File: src/rtl/key_event_if.sv
// key_event_if: one-event-per-handshake valid/ready channel carrying
// key press/release events from key_event_reader to the judging logic.
//   EV_VALID  master->slave  event available
//   EV_READY  slave->master  consumer accepts the event
//   EV_LANE   master->slave  lane index of the event
//   EV_PRESS  master->slave  1 = press, 0 = release
interface key_event_if #(
  parameter int LANES = 4
);
  localparam int LW = (LANES > 1) ? $clog2(LANES) : 1;

  logic          EV_VALID;
  logic          EV_READY;
  logic [LW-1:0] EV_LANE;
  logic          EV_PRESS;

  modport master (output EV_VALID, output EV_LANE, output EV_PRESS, input EV_READY);
  modport slave  (input EV_VALID, input EV_LANE, input EV_PRESS, output EV_READY);
endinterface

File: src/rtl/key_event_reader.sv
// key_event_reader: debounces a registered LANES-bit key vector and turns
// debounced edges into discrete events delivered over key_event_if.
//   C        clock, rising edge
//   INIT_N   asynchronous active-low reset
//   KEY      registered key vector, 1 = pressed
//   STABLE   debounced key state
//   OVF      sticky flag: an event was lost
//   CLR_OVF  synchronous clear of OVF (a new loss on the same edge wins)
//   ev       event channel (master side): EV_VALID/EV_READY/EV_LANE/EV_PRESS
// Build option: define KEY_RELEASE_EVT_EN to report release events too.
// Without it only presses are reported, EV_PRESS is tied to 1, and a press
// hitting an occupied slot keeps the older event and raises OVF.
module key_event_reader #(
  parameter int LANES      = 4,
  parameter int DEB_CYCLES = 16   // legal range 2..255
) (
  input  logic             C,
  input  logic             INIT_N,
  input  logic [LANES-1:0] KEY,
  output logic [LANES-1:0] STABLE,
  output logic             OVF,
  input  logic             CLR_OVF,
  key_event_if.master      ev
);
  localparam int LW = (LANES > 1) ? $clog2(LANES) : 1;
  localparam logic [7:0] CNT_LAST = 8'(DEB_CYCLES - 1);

  logic [7:0]       r_cnt [LANES];
  logic [LANES-1:0] r_stable;
  logic [LANES-1:0] r_pend;      // pending slot valid bits
  logic             r_ev_valid;
  logic [LW-1:0]    r_ev_lane;
  logic             r_ovf;
`ifdef KEY_RELEASE_EVT_EN
  logic [LANES-1:0] r_ptype;     // pending slot type: 1 = press
  logic             r_ev_press;
`endif

  logic [LANES-1:0] w_flip;      // lane's debounced state flips this edge
  logic [LANES-1:0] w_evt;       // flip that produces an event
  logic [LANES-1:0] w_taken;     // slot handed to the output this edge
  logic [LANES-1:0] w_clash;     // new event meets an occupied slot
  logic             w_load;
  logic             w_any;
  logic [LW-1:0]    w_sel;

  assign w_load = !r_ev_valid || ev.EV_READY;

  // Lowest-index pending slot wins.
  always_comb begin
    w_any = 1'b0;
    w_sel = '0;
    for (int i = LANES - 1; i >= 0; i--) begin
      if (r_pend[i]) begin
        w_any = 1'b1;
        w_sel = LW'(i);
      end
    end
  end

  genvar gi;
  generate
    for (gi = 0; gi < LANES; gi++) begin : g_lane
      // Counter holds DEB_CYCLES-1 after that many differing edges, so the
      // flip lands on the DEB_CYCLES-th consecutive differing edge.
      assign w_flip[gi]  = (KEY[gi] != r_stable[gi]) && (r_cnt[gi] == CNT_LAST);
`ifdef KEY_RELEASE_EVT_EN
      assign w_evt[gi]   = w_flip[gi];
`else
      assign w_evt[gi]   = w_flip[gi] && !r_stable[gi];   // 0->1 only
`endif
      assign w_taken[gi] = w_load && w_any && (w_sel == LW'(gi));
      // A slot being emptied into the output this edge is free for reuse.
      assign w_clash[gi] = w_evt[gi] && r_pend[gi] && !w_taken[gi];
    end
  endgenerate

  always_ff @(posedge C or negedge INIT_N) begin
    if (!INIT_N) begin
      for (int i = 0; i < LANES; i++) r_cnt[i] <= '0;
      r_stable   <= '0;
      r_pend     <= '0;
      r_ev_valid <= 1'b0;
      r_ev_lane  <= '0;
      r_ovf      <= 1'b0;
`ifdef KEY_RELEASE_EVT_EN
      r_ptype    <= '0;
      r_ev_press <= 1'b0;
`endif
    end else begin
      for (int i = 0; i < LANES; i++) begin
        // Debounce
        if (KEY[i] == r_stable[i]) begin
          r_cnt[i] <= '0;
        end else if (w_flip[i]) begin
          r_cnt[i]    <= '0;
          r_stable[i] <= ~r_stable[i];
        end else begin
          r_cnt[i] <= r_cnt[i] + 8'd1;
        end

        // Pending slot
        if (w_evt[i]) begin
          if (w_clash[i]) begin
`ifdef KEY_RELEASE_EVT_EN
            r_pend[i] <= 1'b0;   // press + release cancel each other
`endif
          end else begin
            r_pend[i] <= 1'b1;
`ifdef KEY_RELEASE_EVT_EN
            r_ptype[i] <= ~r_stable[i];
`endif
          end
        end else if (w_taken[i]) begin
          r_pend[i] <= 1'b0;
        end
      end

      if (|w_clash)     r_ovf <= 1'b1;
      else if (CLR_OVF) r_ovf <= 1'b0;

      if (w_load) begin
        r_ev_valid <= w_any;
        if (w_any) begin
          r_ev_lane <= w_sel;
`ifdef KEY_RELEASE_EVT_EN
          r_ev_press <= r_ptype[w_sel];
`endif
        end
      end
    end
  end

  assign STABLE      = r_stable;
  assign OVF         = r_ovf;
  assign ev.EV_VALID = r_ev_valid;
  assign ev.EV_LANE  = r_ev_lane;
`ifdef KEY_RELEASE_EVT_EN
  assign ev.EV_PRESS = r_ev_press;
`else
  assign ev.EV_PRESS = 1'b1;
`endif
endmodule

File: src/flat_wrapper.sv
// flat-port wrapper written by rule: the top's interface ports become plain ports
module key_event_reader_flat 
#(
  parameter int LANES      = 4,
  parameter int DEB_CYCLES = 16                        
)
  (C, INIT_N, KEY, STABLE, OVF, CLR_OVF, ev_EV_VALID, ev_EV_LANE, ev_EV_PRESS, ev_EV_READY);
  key_event_if #(.LANES(LANES)) ev_i ();
  input  logic C;
  input  logic INIT_N;
  input  logic [LANES-1:0] KEY;
  output logic [LANES-1:0] STABLE;
  output logic OVF;
  input  logic CLR_OVF;
  output wire logic [$bits(ev_i.EV_VALID)-1:0] ev_EV_VALID;
  output wire logic [$bits(ev_i.EV_LANE)-1:0] ev_EV_LANE;
  output wire logic [$bits(ev_i.EV_PRESS)-1:0] ev_EV_PRESS;
  input wire logic [$bits(ev_i.EV_READY)-1:0] ev_EV_READY;
  assign ev_EV_VALID = ev_i.EV_VALID;
  assign ev_EV_LANE = ev_i.EV_LANE;
  assign ev_EV_PRESS = ev_i.EV_PRESS;
  assign ev_i.EV_READY = ev_EV_READY;
  key_event_reader #(.LANES(LANES), .DEB_CYCLES(DEB_CYCLES)) u_core (.C(C), .INIT_N(INIT_N), .KEY(KEY), .STABLE(STABLE), .OVF(OVF), .CLR_OVF(CLR_OVF), .ev(ev_i));
endmodule
File: config.mk
export PLATFORM = ihp-sg13g2
export DESIGN_NAME = key_event_reader_flat
export DESIGN_NICKNAME = d
export VERILOG_FILES = /design/src/rtl/key_event_if.sv /design/src/rtl/key_event_reader.sv /design/src/flat_wrapper.sv
export SDC_FILE = /design/constraint.sdc
export NUM_CORES = 1
export LEC_CHECK = 0
export BUFFER_PORTS_ARGS = -buffer_cell sg13g2_buf_2
export CORE_ASPECT_RATIO = 1.75
export CORE_MARGIN = 35
export CORE_UTILIZATION = 45
export CTS_BUF_LIST = sg13g2_buf_16
export DETAILED_ROUTE_END_ITERATION = 6
export PLACE_DENSITY = 0.71
export SLEW_MARGIN = 20
export SYNTH_ARGS = -nofsm -noshare
export SYNTH_HDL_FRONTEND = slang
export SYNTH_SLANG_ARGS = --single-unit
File: constraint.sdc
create_clock -name C -period 0.9 [get_ports C]
set_input_delay 0.09 -clock C [delete_from_list [all_inputs] [get_ports C]]
set_output_delay 0.09 -clock C [all_outputs]
set_load 0.01 [all_outputs]
=== Yosys cells after proc, flatten, opt, wreduce, memory -nomap -nowiden ===
Cells that the tools add are included.

* Add/sub/neg operators: 4
* Equality and inequality tests: 19
* Multiplexer cells: 30
* Bitwise gates (word level): 8
* Reduce and logical (&&, ||, !) cells: 47

{| class="wikitable"
|+ Operators with widths
! cell !! number
|-
| 2-to-1 mux 8 bit || 8
|-
| adder 8 x 1 -> 8 bit (second input constant) || 4
|-
| equality test 8 x 4 -> 1 bit (second input constant) || 4
|-
| logical AND 1 bit || 21
|-
| 2-to-1 mux 1 bit || 18
|-
| AND reduction 2 bit || 9
|-
| nonzero test 2 bit || 5
|-
| zero test 1 bit || 9
|-
| 2-to-1 mux 2 bit || 4
|-
| inequality test 2 bit (second input constant) || 4
|-
| inverter 1 bit || 8
|-
| equality test 1 bit || 4
|-
| equality test 2 bit (second input constant) || 2
|-
| inequality test 1 bit || 4
|-
| OR reduction 4 bit || 1
|-
| equality test 2 x 1 -> 1 bit (second input constant) || 1
|-
| zero test 2 bit || 1
|-
| logical OR 1 bit || 1
|}

* Register bits: 44
* Bits of input ports: 8
* Output and inout port bits: 9
* Logic and storage cells: 123

=== Longest topological paths before layout ===
Gate-level depths: netlist (run 1).

* Depth after elaboration: 10
* Gate-level depth with buffers: 5
* Mapped depth without buffers: 4

=== Least setup slack after synthesis (run 1) ===
No wires, ideal clock.

* Path kind: register -> register
* Start point: register u_core.r_cnt[1] (netlist name)
* End point: register u_core.r_ovf, in the netlist u_core.OVF
* Library setup time: 0.121 ns
* Arrival time: 0.743 ns
* Data required time: 0.779 ns
* Setup slack: 0.035 ns
* Cell stages (with the launch flop): 6
* Path buffers: 1
* Period minus slack after synthesis: 0.865 ns
* Cells stage by stage: dfrbpq_1 -> and4_1 -> buf_8 -> nand4_1 -> or3_1 -> nand4_1

* Longest elaborated chain between the ends: 7
* Elaborated cells between the ends (all ways): 8
* Those cells by class: 1 x eq/ne; 1 x mux; 6 x reduce/logical

{| class="wikitable"
|+ RTL lines
! what !! RTL line !! RTL
|-
| from (decl) || key_event_reader.sv:28 || <nowiki>logic [7:0] r_cnt [LANES];</nowiki>
|-
| from (signal, indexed assignment) || key_event_reader.sv:99 || <nowiki>r_cnt[i] <= r_cnt[i] + 8'd1;</nowiki>
|-
| equality test 8 x 4 -> 1 bit (*) || key_event_reader.sv:66 || <nowiki>assign w_flip[gi] = (KEY[gi] != r_stable[gi]) && (r_cnt[gi] == CNT_LAST);</nowiki>
|-
| logical AND 1 bit (*) || key_event_reader.sv:66 ||
|-
| logical AND 1 bit (*) || key_event_reader.sv:70 || <nowiki>assign w_evt[gi] = w_flip[gi] && !r_stable[gi];</nowiki>
|-
| logical AND 1 bit (*) (2 in series) || key_event_reader.sv:74 || <nowiki>assign w_clash[gi] = w_evt[gi] && r_pend[gi] && !w_taken[gi];</nowiki>
|-
| OR reduction 4 bit (*) || key_event_reader.sv:119 || <nowiki>if (|w_clash) r_ovf <= 1'b1;</nowiki>
|-
| 2-to-1 mux 1 bit / nonzero test 2 bit (equally long branches) || -- ||
|-
| to (signal assigned) || key_event_reader.sv:85 || <nowiki>r_ovf <= 1'b0;</nowiki>
|-
| to (signal assigned) || key_event_reader.sv:119 ||
|-
| to (signal assigned) || key_event_reader.sv:120 || <nowiki>else if (CLR_OVF) r_ovf <= 1'b0;</nowiki>
|-
| to (decl) || key_event_reader.sv:33 || <nowiki>logic r_ovf;</nowiki>
|}

Mark *: on every way between the ends. The rest lies on a longest branch, timed or not.
A chain may end at the register's enable or synchronous reset.

=== Worst setup path after layout (run 1) ===
* Start point: register u_core.r_cnt[2] (netlist name)
* End point: register u_core.r_ovf, in the netlist u_core.OVF

The elaborated chain is that of the path after synthesis.

==> impl_metrics.env, run 1 <==
export IMPL_whs_path_depth=3
export IMPL_cts_sinks=44
export IMPL_synth_warnings=1
export IMPL_drc=0
export IMPL_gp_congestion=0.500
export IMPL_insertion_delay_ns=0.16
export IMPL_cp_required_ns=0.94
export IMPL_cts_tree="built"
export IMPL_crit_type="reg2reg"
export IMPL_grt_pass1_wl_um=9120
export IMPL_powerDensity_nw_per_um2=1100
export IMPL_drt_initial_drc_count=65
export IMPL_path_max_fanout=6
export IMPL_nWellTaps=0
export IMPL_timing_fmax_mhz=1140
export IMPL_drive_above_1_share_pct=15.2
export IMPL_final_cells=257
export IMPL_die_area_um2=26300
export IMPL_fillerInstances=421
export IMPL_yosysMostFrequentCell="dfrbpq_1"
export IMPL_cpPeakStageDelay_ns=0.23
export IMPL_ys_seq_area_share_pct=58.4
export IMPL_initial_core_util_pct=47.7
export IMPL_setup_viol=0
export IMPL_firstDrtPassIters=4
export IMPL_synth_distinct_cells=28
export IMPL_grt_usage_pct=3.21
export IMPL_antennaDiodeCount=0
export IMPL_finalWorstSetupSlack_ns=0.0192
export IMPL_placed_cell_area_um2=4100
export IMPL_period_share_pct=97.9
export IMPL_hold_violations=0
export IMPL_worstPathArrival_ns=0.92
export IMPL_worstMarginPinSlew_ns=0.306
export IMPL_rows=30
export IMPL_clk_pin_slew_ns=0.02
export IMPL_p_leak_nw=222
export IMPL_h_tree_depth=3
export IMPL_ios=17
export IMPL_cts_made_buffers=9
export IMPL_drv_slew=0
export IMPL_drv_fanout=0
export IMPL_vias_per_cell=5.67
export IMPL_core_area_um2=7730
export IMPL_synth_common_cells="dfrbpq_1 (44), nor2_1 (33), xor2_1 (20), nand2_1 (13), nand4_1 (9)"
export IMPL_peakVddDrop_v=0.0107
export IMPL_syn_area_um2=3690
export IMPL_hold_class="in2reg"
export IMPL_synthCells=190
export IMPL_postCtsHoldBufs=0
export IMPL_numPortBuffers=15
export IMPL_synthesis_nets=198
export IMPL_ant_nets=0
export IMPL_worstSetupEndpointType="register"
export IMPL_period_needed_ns=0.881
export IMPL_power_total_mw=5.03
export IMPL_synth_ff_type="dfrbpq_1"
export IMPL_status="finished, final reports clean"
export IMPL_hpwl_um=4370
export IMPL_fin_area_um2=4570
export IMPL_cts_buffer_depth=2
export IMPL_post_synth_top_area_cell="dfrbpq_1"
export IMPL_vias=1456
export IMPL_utilization_pct=59.2
export IMPL_start_kind="register"
export IMPL_grt_pass1_vias=1433
export IMPL_die_x_um=138
export IMPL_area_growth_pct=23.9
export IMPL_die_height_um=190
export IMPL_grt_max_degree=9
export IMPL_syn_area_per_cell_um2=19.4
export IMPL_wl_per_cell_um=22.7
export IMPL_grt_antenna_before_repair=0
export IMPL_path_cells="and4_2 -> nand4_1 -> or3_1 -> nand4_1"
export IMPL_routed_wl_um=5830
export IMPL_r2r_cells=4
export IMPL_cp_common_cell="nand4_1"
export IMPL_cp_slowest_cell="and4_2"
export IMPL_cts_root_buf="buf_16"
export IMPL_dp_cells=243
export IMPL_skew_ns=0.00341
export IMPL_max_cap_violations=0
export IMPL_ys_ff_latch=44
export IMPL_finalNetCount=263
export IMPL_relSlewSlack_pct=87.8
export IMPL_post_place_ws_ns=-0.0404
export IMPL_synth_top_area_share_pct=58.4
export IMPL_synthTopCellsByArea="dfrbpq_1 (58%), xor2_1 (7.9%), nor2_1 (6.5%)"
export IMPL_rsz0062_at_grt="yes"
export IMPL_grt_overflow=0
==> worst max-delay path: cells and delay by family, from the launching register on <==
kind          cells  cell delay [ns]
flops             1             0.18
simple gates      4             0.58
==> what timing repair did <==
| item | CTS | global route |
|---|---|---|
| setup endpoints to repair | 2 | 9 |
| setup buffers | 0 | 1 |
| gates resized for setup | 4 | 5 |
| pin swaps | 2 | 8 |
==> state kept, by name, summed over array words and instances (netlist names) <==
| signal | cells |
|---|---|
| u_core.r_cnt | 32 |
| u_core.STABLE | 4 |
| u_core.r_pend | 4 |
| u_core.ev.EV_LANE | 2 |
| u_core.OVF | 1 |
| u_core.ev.EV_VALID | 1 |
==> cell usage in the layout (no fill, tap or decap), types with 2 or more instances in the layout <==
cell      netlist  final
a21oi_1         3      3
mux2_1          6      6
or2_1           2      2
o21ai_1         5      5
nor2b_1         3      3
nor3_1          3      3
buf_1           1     37
or3_1           2      2
xnor2_1         8      8
buf_2           0     19
xor2_1         20     20
inv_1           7     11
and4_2          0      2
buf_16          0      9
and2_1          3      2
nand4_1         9      9
and4_1          4      2
nand2_1        13     13
nand2b_1        4      4
nand3_1         8      8
nor2_1         33     32
nor4_2          2      4
dfrbpq_1       44     43
a22oi_1         2      2
==> cell type report <==
cell class | instances | area [um^2] | share of cell area (%)
multi-input cells | 135 | 1480 | 32.3
inverters | 7 | 38.1 | 0.833
clock buffers | 9 | 408 | 8.93
repair buffers | 57 | 464 | 10.2
tie cells | 1 | 7.26 | 0.159
clock inverters | 4 | 21.8 | 0.476
flip-flops and latches | 44 | 2160 | 47.2
==> power by group <==
group	internal [mW]	switching, mW	total (mW)
sequential	2.73	0.0243	2.75
clock	1.46	0.606	2.07
combinational	0.0887	0.120	0.209
total	4.28	0.751	5.03
==> kinds of logic after synthesis <==
| family | synth area share [%] |
|---|---|
| other cells | 0.197 |
| xor+xnor | 11.0 |
| mux | 3.49 |
| buf+inv | 2.26 |
| simple gates | 21.7 |
| compound gates | 2.90 |
| flops | 58.4 |
==> through the flow <==
stage	hold WS [ns]	setup TNS, ns
after floorplan	0.187	0
after global placement	0.273	-0.0187
after detailed placement	0.277	-0.0404
after CTS	0.126	0
after global routing	0.133	-0.0431
final	0.137	0
==> worst paths after layout <==
path	start	end	slack (ns)
worst max-delay path	u_core.r_cnt[2]	u_core.OVF	0.02
worst min-delay path	KEY[1]	u_core.r_pend[1]	0.14
worst max register to register	u_core.r_cnt[2]	u_core.OVF	0.02
worst min register to register	u_core.ev.EV_LANE[1]	u_core.ev.EV_LANE[1]	0.28
max in group asynchronous	INIT_N	u_core.r_cnt[0]	0.44
min in group asynchronous	INIT_N	u_core.r_cnt[27]	0.17
==> routing by layer <==
metal / wire (um) / track usage [%] / vias up
Metal5: 0 / 0 / -
Metal4: 189 / 0 / 0
Metal3: 2080 / 4.10 / 25
Metal2: 3560 / 9.28 / 622
Metal1: - / - / 809
(Power assumes the default switching activity.)
==> inputs of run 2 (changes only) <==
--- a/config.mk
+++ b/config.mk
@@ -11,7 +11,7 @@
 export CORE_UTILIZATION = 45
 export CTS_BUF_LIST = sg13g2_buf_16
 export DETAILED_ROUTE_END_ITERATION = 6
-export PLACE_DENSITY = 0.71
+export PLACE_DENSITY = 0.69
 export SLEW_MARGIN = 20
 export SYNTH_ARGS = -nofsm -noshare
 export SYNTH_HDL_FRONTEND = slang
==> constraint.sdc (replaced) <==
create_clock -name C -period 1 [get_ports C]
set_input_delay 0.1 -clock C [delete_from_list [all_inputs] [get_ports C]]
set_output_delay 0.1 -clock C [all_outputs]
set_load 0.01 [all_outputs]
==> impl_metrics.env, run 2 (synthesis gave the netlist of run 1 again) <==
export IMPL_wl_per_cell_um=22.2
export IMPL_timing_fmax_mhz=1080
export IMPL_grt_pass1_vias=1382
export IMPL_final_cells=232
export IMPL_drt_initial_drc_count=39
export IMPL_final_cell_mix="dfrbpq_1 (44), nor2_1 (33), xor2_1 (20)"
export IMPL_insertion_delay_ns=0.16
export IMPL_utilization_pct=56.3
export IMPL_drv_slew=0
export IMPL_cts_root_buf="buf_16"
export IMPL_cts_sinks=44
export IMPL_ant_nets=0
export IMPL_hold_violations=0
export IMPL_grt_pass1_wl_um=8610
export IMPL_finalSetupTns_ns=0
export IMPL_final_common_cell="dfrbpq_1"
export IMPL_finalNetCount=238
export IMPL_grt_antenna_before_repair=0
export IMPL_path_max_fanout=7
export IMPL_dp_cells=219
export IMPL_peakVddDrop_v=0.00451
export IMPL_r2r_cells=4
export IMPL_worstMarginPinSlew_ns=0.319
export IMPL_wl_metal3_um=2110
export IMPL_drive_above_1_share_pct=13.4
export IMPL_rr_startpoint="u_core.r_cnt[0]"
export IMPL_crit_path_start="u_core.r_cnt[0]"
export IMPL_cts_tree="built"
export IMPL_powerDensity_nw_per_um2=1030
export IMPL_routed_wl_um=5160
export IMPL_largest_reg_flops=32
export IMPL_hold_class="in2reg"
export IMPL_cts_buffer_depth=2
export IMPL_max_cap_violations=0
export IMPL_rrSetupSlack_ns=0.08
export IMPL_cp_required_ns=1.04
export IMPL_worstSetupEndpointType="register"
export IMPL_gp_congestion=0.493
export IMPL_status="finished, final reports clean"
export IMPL_die_height_um=190
export IMPL_fin_area_um2=4350
export IMPL_placed_cell_area_um2=3910
export IMPL_drv_fanout=0
export IMPL_p_leak_nw=236
export IMPL_initial_core_util_pct=47.7
export IMPL_crit_end="u_core.OVF"
export IMPL_drc=0
export IMPL_nWellTaps=0
export IMPL_hpwl_um=3890
export IMPL_h_tree_depth=3
export IMPL_ios=17
export IMPL_vias=1325
export IMPL_die_area_um2=26300
export IMPL_die_x_um=138
export IMPL_period_share_pct=92.3
export IMPL_cts_made_buffers=9
export IMPL_grt_usage_pct=2.95
export IMPL_start_kind="register"
export IMPL_antennaDiodeCount=0
export IMPL_post_cts_setup_buffers=0
export IMPL_core_area_um2=7730
export IMPL_crit_type="reg2reg"
export IMPL_worstPathArrival_ns=0.96
export IMPL_rsz0062_at_grt="no"
export IMPL_grt_overflow=0
export IMPL_vias_per_cell=5.71
export IMPL_grt_max_degree=9
export IMPL_setup_viol=0
export IMPL_skew_ns=0.00307
export IMPL_clk_pin_slew_ns=0.02
export IMPL_numPortBuffers=15
export IMPL_r2r_end="u_core.OVF"
export IMPL_rows=30
export IMPL_top_register="u_core.r_cnt"
export IMPL_drt_metal2_wl_um=3020
export IMPL_period_needed_ns=0.923
export IMPL_dr_wl_metal4_um=31
export IMPL_firstDrtPassIters=4
export IMPL_area_growth_pct=17.9
export IMPL_relSlewSlack_pct=87.3
export IMPL_power_total_mw=4.48
## run 2: cell count changes in the layout (fill, tap and decap cells not counted)
cell and change:
nor2_1 +1, and2_1 +1, dfrbpq_2 -1, nor4_2 -1, nor2_2 -1, dfrbpq_1 +1
buf_2 -3, nor4_1 +1, and2_2 -1, buf_8 -1, buf_1 -21
## run 2: worst min-delay path by stage
stage	start	endpoint	slack (ns)	depth (start not counted)
finish	KEY[3]	u_core.r_pend[3]	0.15	3
global placement	u_core.ev.EV_LANE[1]	u_core.ev.EV_LANE[1]	0.28	2
global route	KEY[3]	u_core.r_pend[3]	0.15	3
CTS	KEY[3]	u_core.r_pend[3]	0.14	3
floorplan	INIT_N	u_core.OVF	0.20	0
detailed placement	u_core.ev.EV_LANE[1]	u_core.ev.EV_LANE[1]	0.28	2
## run 2: critical path, cell delays in order, from the launching register on
cell and delay (ns):
dfrbpq_1 0.22, and4_1 0.24, nand4_1 0.16, or3_1 0.15, nand4_1 0.04
## run 2: area by class of cell
| class | instances | area (um^2) |
|---|---|---|
| inverters | 7 | 38.1 |
| tie cells | 1 | 7.26 |
| multi-input cells | 135 | 1460 |
| fillers | 425 | 3380 |
| flip-flops and latches | 44 | 2160 |
| repair buffers | 32 | 261 |
| clock buffers | 9 | 408 |
| clock inverters | 4 | 21.8 |
## run 2: metrics by stage
| step | setup WS (ns) | hold slack, ns |
|---|---|---|
| CTS | 0.0546 | 0.137 |
| detailed placement | 0.0662 | 0.282 |
| global route | 0.00744 | 0.146 |
| finish | 0.0771 | 0.146 |
| floorplan | 0.135 | 0.197 |
| global placement | 0.0720 | 0.278 |
## run 2: power breakdown
group | total [mW] | switching [mW] | internal, mW
Combinational | 0.146 | 0.0846 | 0.0618
Sequential | 2.49 | 0.0341 | 2.46
Clock | 1.85 | 0.529 | 1.32
Total | 4.48 | 0.647 | 3.83
## run 2: repair_timing
item                                    in CTS  in global routing
resized for setup                            0                  3
hold buffers                                 0                  0
endpoints found under the setup margin       0                  2
## run 2: per-layer routing
metal,GRT usage (%),share of wire (%),vias up
Metal4,0,0.60,0
Metal5,0,0,-
Metal3,4.19,41,4
Metal2,7.99,58,564
Metal1,-,-,757
==> inputs of run 3 (changes only) <==
--- a/config.mk
+++ b/config.mk
@@ -9,7 +9,6 @@
 export CORE_ASPECT_RATIO = 1.75
 export CORE_MARGIN = 35
 export CORE_UTILIZATION = 45
-export CTS_BUF_LIST = sg13g2_buf_16
 export DETAILED_ROUTE_END_ITERATION = 6
 export PLACE_DENSITY = 0.69
 export SLEW_MARGIN = 20
==> impl_metrics.env, run 3 (synthesis gave the netlist of run 1 again) <==
export IMPL_power_total_mw=3.34
export IMPL_die_x_um=138
export IMPL_rows=30
export IMPL_routed_wl_um=5200
export IMPL_firstDrtPassIters=4
export IMPL_nWellTaps=0
export IMPL_drv_slew=0
export IMPL_drt_initial_drc_count=33
export IMPL_worstPathArrival_ns=1.03
export IMPL_insertion_delay_ns=0.22
export IMPL_finalSetupTns_ns=0
export IMPL_gp_congestion=0.493
export IMPL_ant_nets=0
export IMPL_hpwl_um=3890
export IMPL_numPortBuffers=15
export IMPL_grt_pass1_vias=1386
export IMPL_drive_above_1_share_pct=13.8
export IMPL_skew_ns=0.00451
export IMPL_die_height_um=190
export IMPL_busiest_layer="Metal2"
export IMPL_powerDensity_nw_per_um2=818
export IMPL_cp_slowest_cell="and4_1"
export IMPL_crit_type="reg2reg"
export IMPL_top_register="u_core.r_cnt"
export IMPL_worstSetupEndpointType="register"
export IMPL_initial_core_util_pct=47.7
export IMPL_largest_reg_flops=32
export IMPL_area_growth_pct=10.7
export IMPL_grt_overflow=0
export IMPL_antennaDiodeCount=0
export IMPL_cts_sinks=44
export IMPL_wl_per_cell_um=22.4
export IMPL_final_common_cell="dfrbpq_1"
export IMPL_cp_common_cell="nand4_1"
export IMPL_finalNetCount=238
export IMPL_vias_per_cell=5.85
export IMPL_max_cap_violations=0
export IMPL_cts_made_buffers=9
export IMPL_crit_buf_inv=0
export IMPL_worstMarginPinSlew_ns=0.315
export IMPL_fillerInstances=448
export IMPL_die_area_um2=26300
export IMPL_drv_fanout=0
export IMPL_path_cells="and4_1 -> nand4_1 -> or3_1 -> nand4_1"
export IMPL_grt_usage_pct=2.93
export IMPL_fin_area_um2=4080
export IMPL_use_metal4_pct=0
export IMPL_path_max_fanout=7
export IMPL_timing_fmax_mhz=1080
export IMPL_start_kind="register"
export IMPL_placed_cell_area_um2=3910
export IMPL_grt_antenna_before_repair=0
export IMPL_vias=1357
export IMPL_hold_class="in2reg"
export IMPL_drc=0
export IMPL_period_share_pct=92.9
export IMPL_period_needed_ns=0.929
export IMPL_core_area_um2=7730
export IMPL_status="finished, final reports clean"
export IMPL_final_cell_mix="dfrbpq_1 (44), nor2_1 (33), xor2_1 (20)"
export IMPL_grt_max_degree=9
export IMPL_post_cts_setup_buffers=0
export IMPL_cts_tree="built"
export IMPL_cts_root_buf="buf_4"
export IMPL_rsz0062_at_grt="no"
export IMPL_cp_required_ns=1.11
export IMPL_p_leak_nw=243
export IMPL_hold_violations=0
export IMPL_cts_buffer_depth=2
export IMPL_cpPeakStageDelay_ns=0.24
export IMPL_setup_viol=0
export IMPL_peakVddDrop_v=0.0117
export IMPL_relSlewSlack_pct=87.4
export IMPL_grt_pass1_wl_um=8550
export IMPL_grtUsagemetal3_pct=4.35
export IMPL_path_delay_family="simple AND/OR/NAND/NOR gates"
export IMPL_clk_pin_slew_ns=0.05
export IMPL_ios=17
export IMPL_holdWs_ns=0.0768
export IMPL_h_tree_depth=3
export IMPL_grt_use_metal2_pct=7.70
-- run 3: what timing repair did --
action | 4_1_cts | 5_1_grt
endpoints found under the setup margin | 0 | 3
hold buffers | 0 | 0
resized for setup | 0 | 4
hold endpoints to repair | 0 | 0
-- run 3: cell type report --
class / instances / area (um^2) / area share, %
flip-flops and latches: 44 / 2160 / 52.8
multi-input cells: 135 / 1470 / 36.0
repair buffers: 32 / 261 / 6.40
clock buffers: 9 / 131 / 3.20
inverters: 7 / 38.1 / 0.933
clock inverters: 4 / 21.8 / 0.533
tie cells: 1 / 7.26 / 0.178
-- run 3: per-layer routing --
layer   part of all wire [%]  wire length, um  vias to the layer above
Metal5                     0                0                        -
Metal4                   1.7               87                        0
Metal3                    41             2110                        7
Metal2                    58             3000                      591
Metal1                     -                -                      759
-- run 3: metrics by stage --
step | setup WS [ns] | util (%) | std cells
after global placement | 0.0720 | 50.5 | 219
after global routing | 0.00126 | 52.8 | 232
after CTS | 0.0476 | 52.5 | 232
after floorplan | 0.135 | - | 190
after detailed placement | 0.0662 | 50.5 | 219
final | 0.0714 | 52.8 | 232
-- run 3: worst reg2reg max path, delay by kind of cell (launching register included) --
kind | cells | stage delay, ns
DFF | 1 | 0.23
and+or+nand+nor | 4 | 0.60
-- run 3: report_power, final --
part | switching (mW) | internal, mW
Combinational | 0.0832 | 0.0618
Sequential | 0.0337 | 2.44
Clock | 0.377 | 0.342
Total | 0.494 | 2.85
-- run 3: path summary, 6_finish.rpt --
kind / start / to / slack (ns) / cells after the start
min in group asynchronous: INIT_N / u_core.r_cnt[20] / 0.11 / 1
min: KEY[1] / u_core.r_pend[1] / 0.08 / 3
max in group asynchronous: INIT_N / u_core.ev.EV_VALID / 0.59 / 3
min reg2reg: u_core.ev.EV_LANE[1] / u_core.ev.EV_LANE[1] / 0.29 / 2
max reg2reg: u_core.r_cnt[0] / u_core.OVF / 0.07 / 4
max: u_core.r_cnt[0] / u_core.OVF / 0.07 / 4
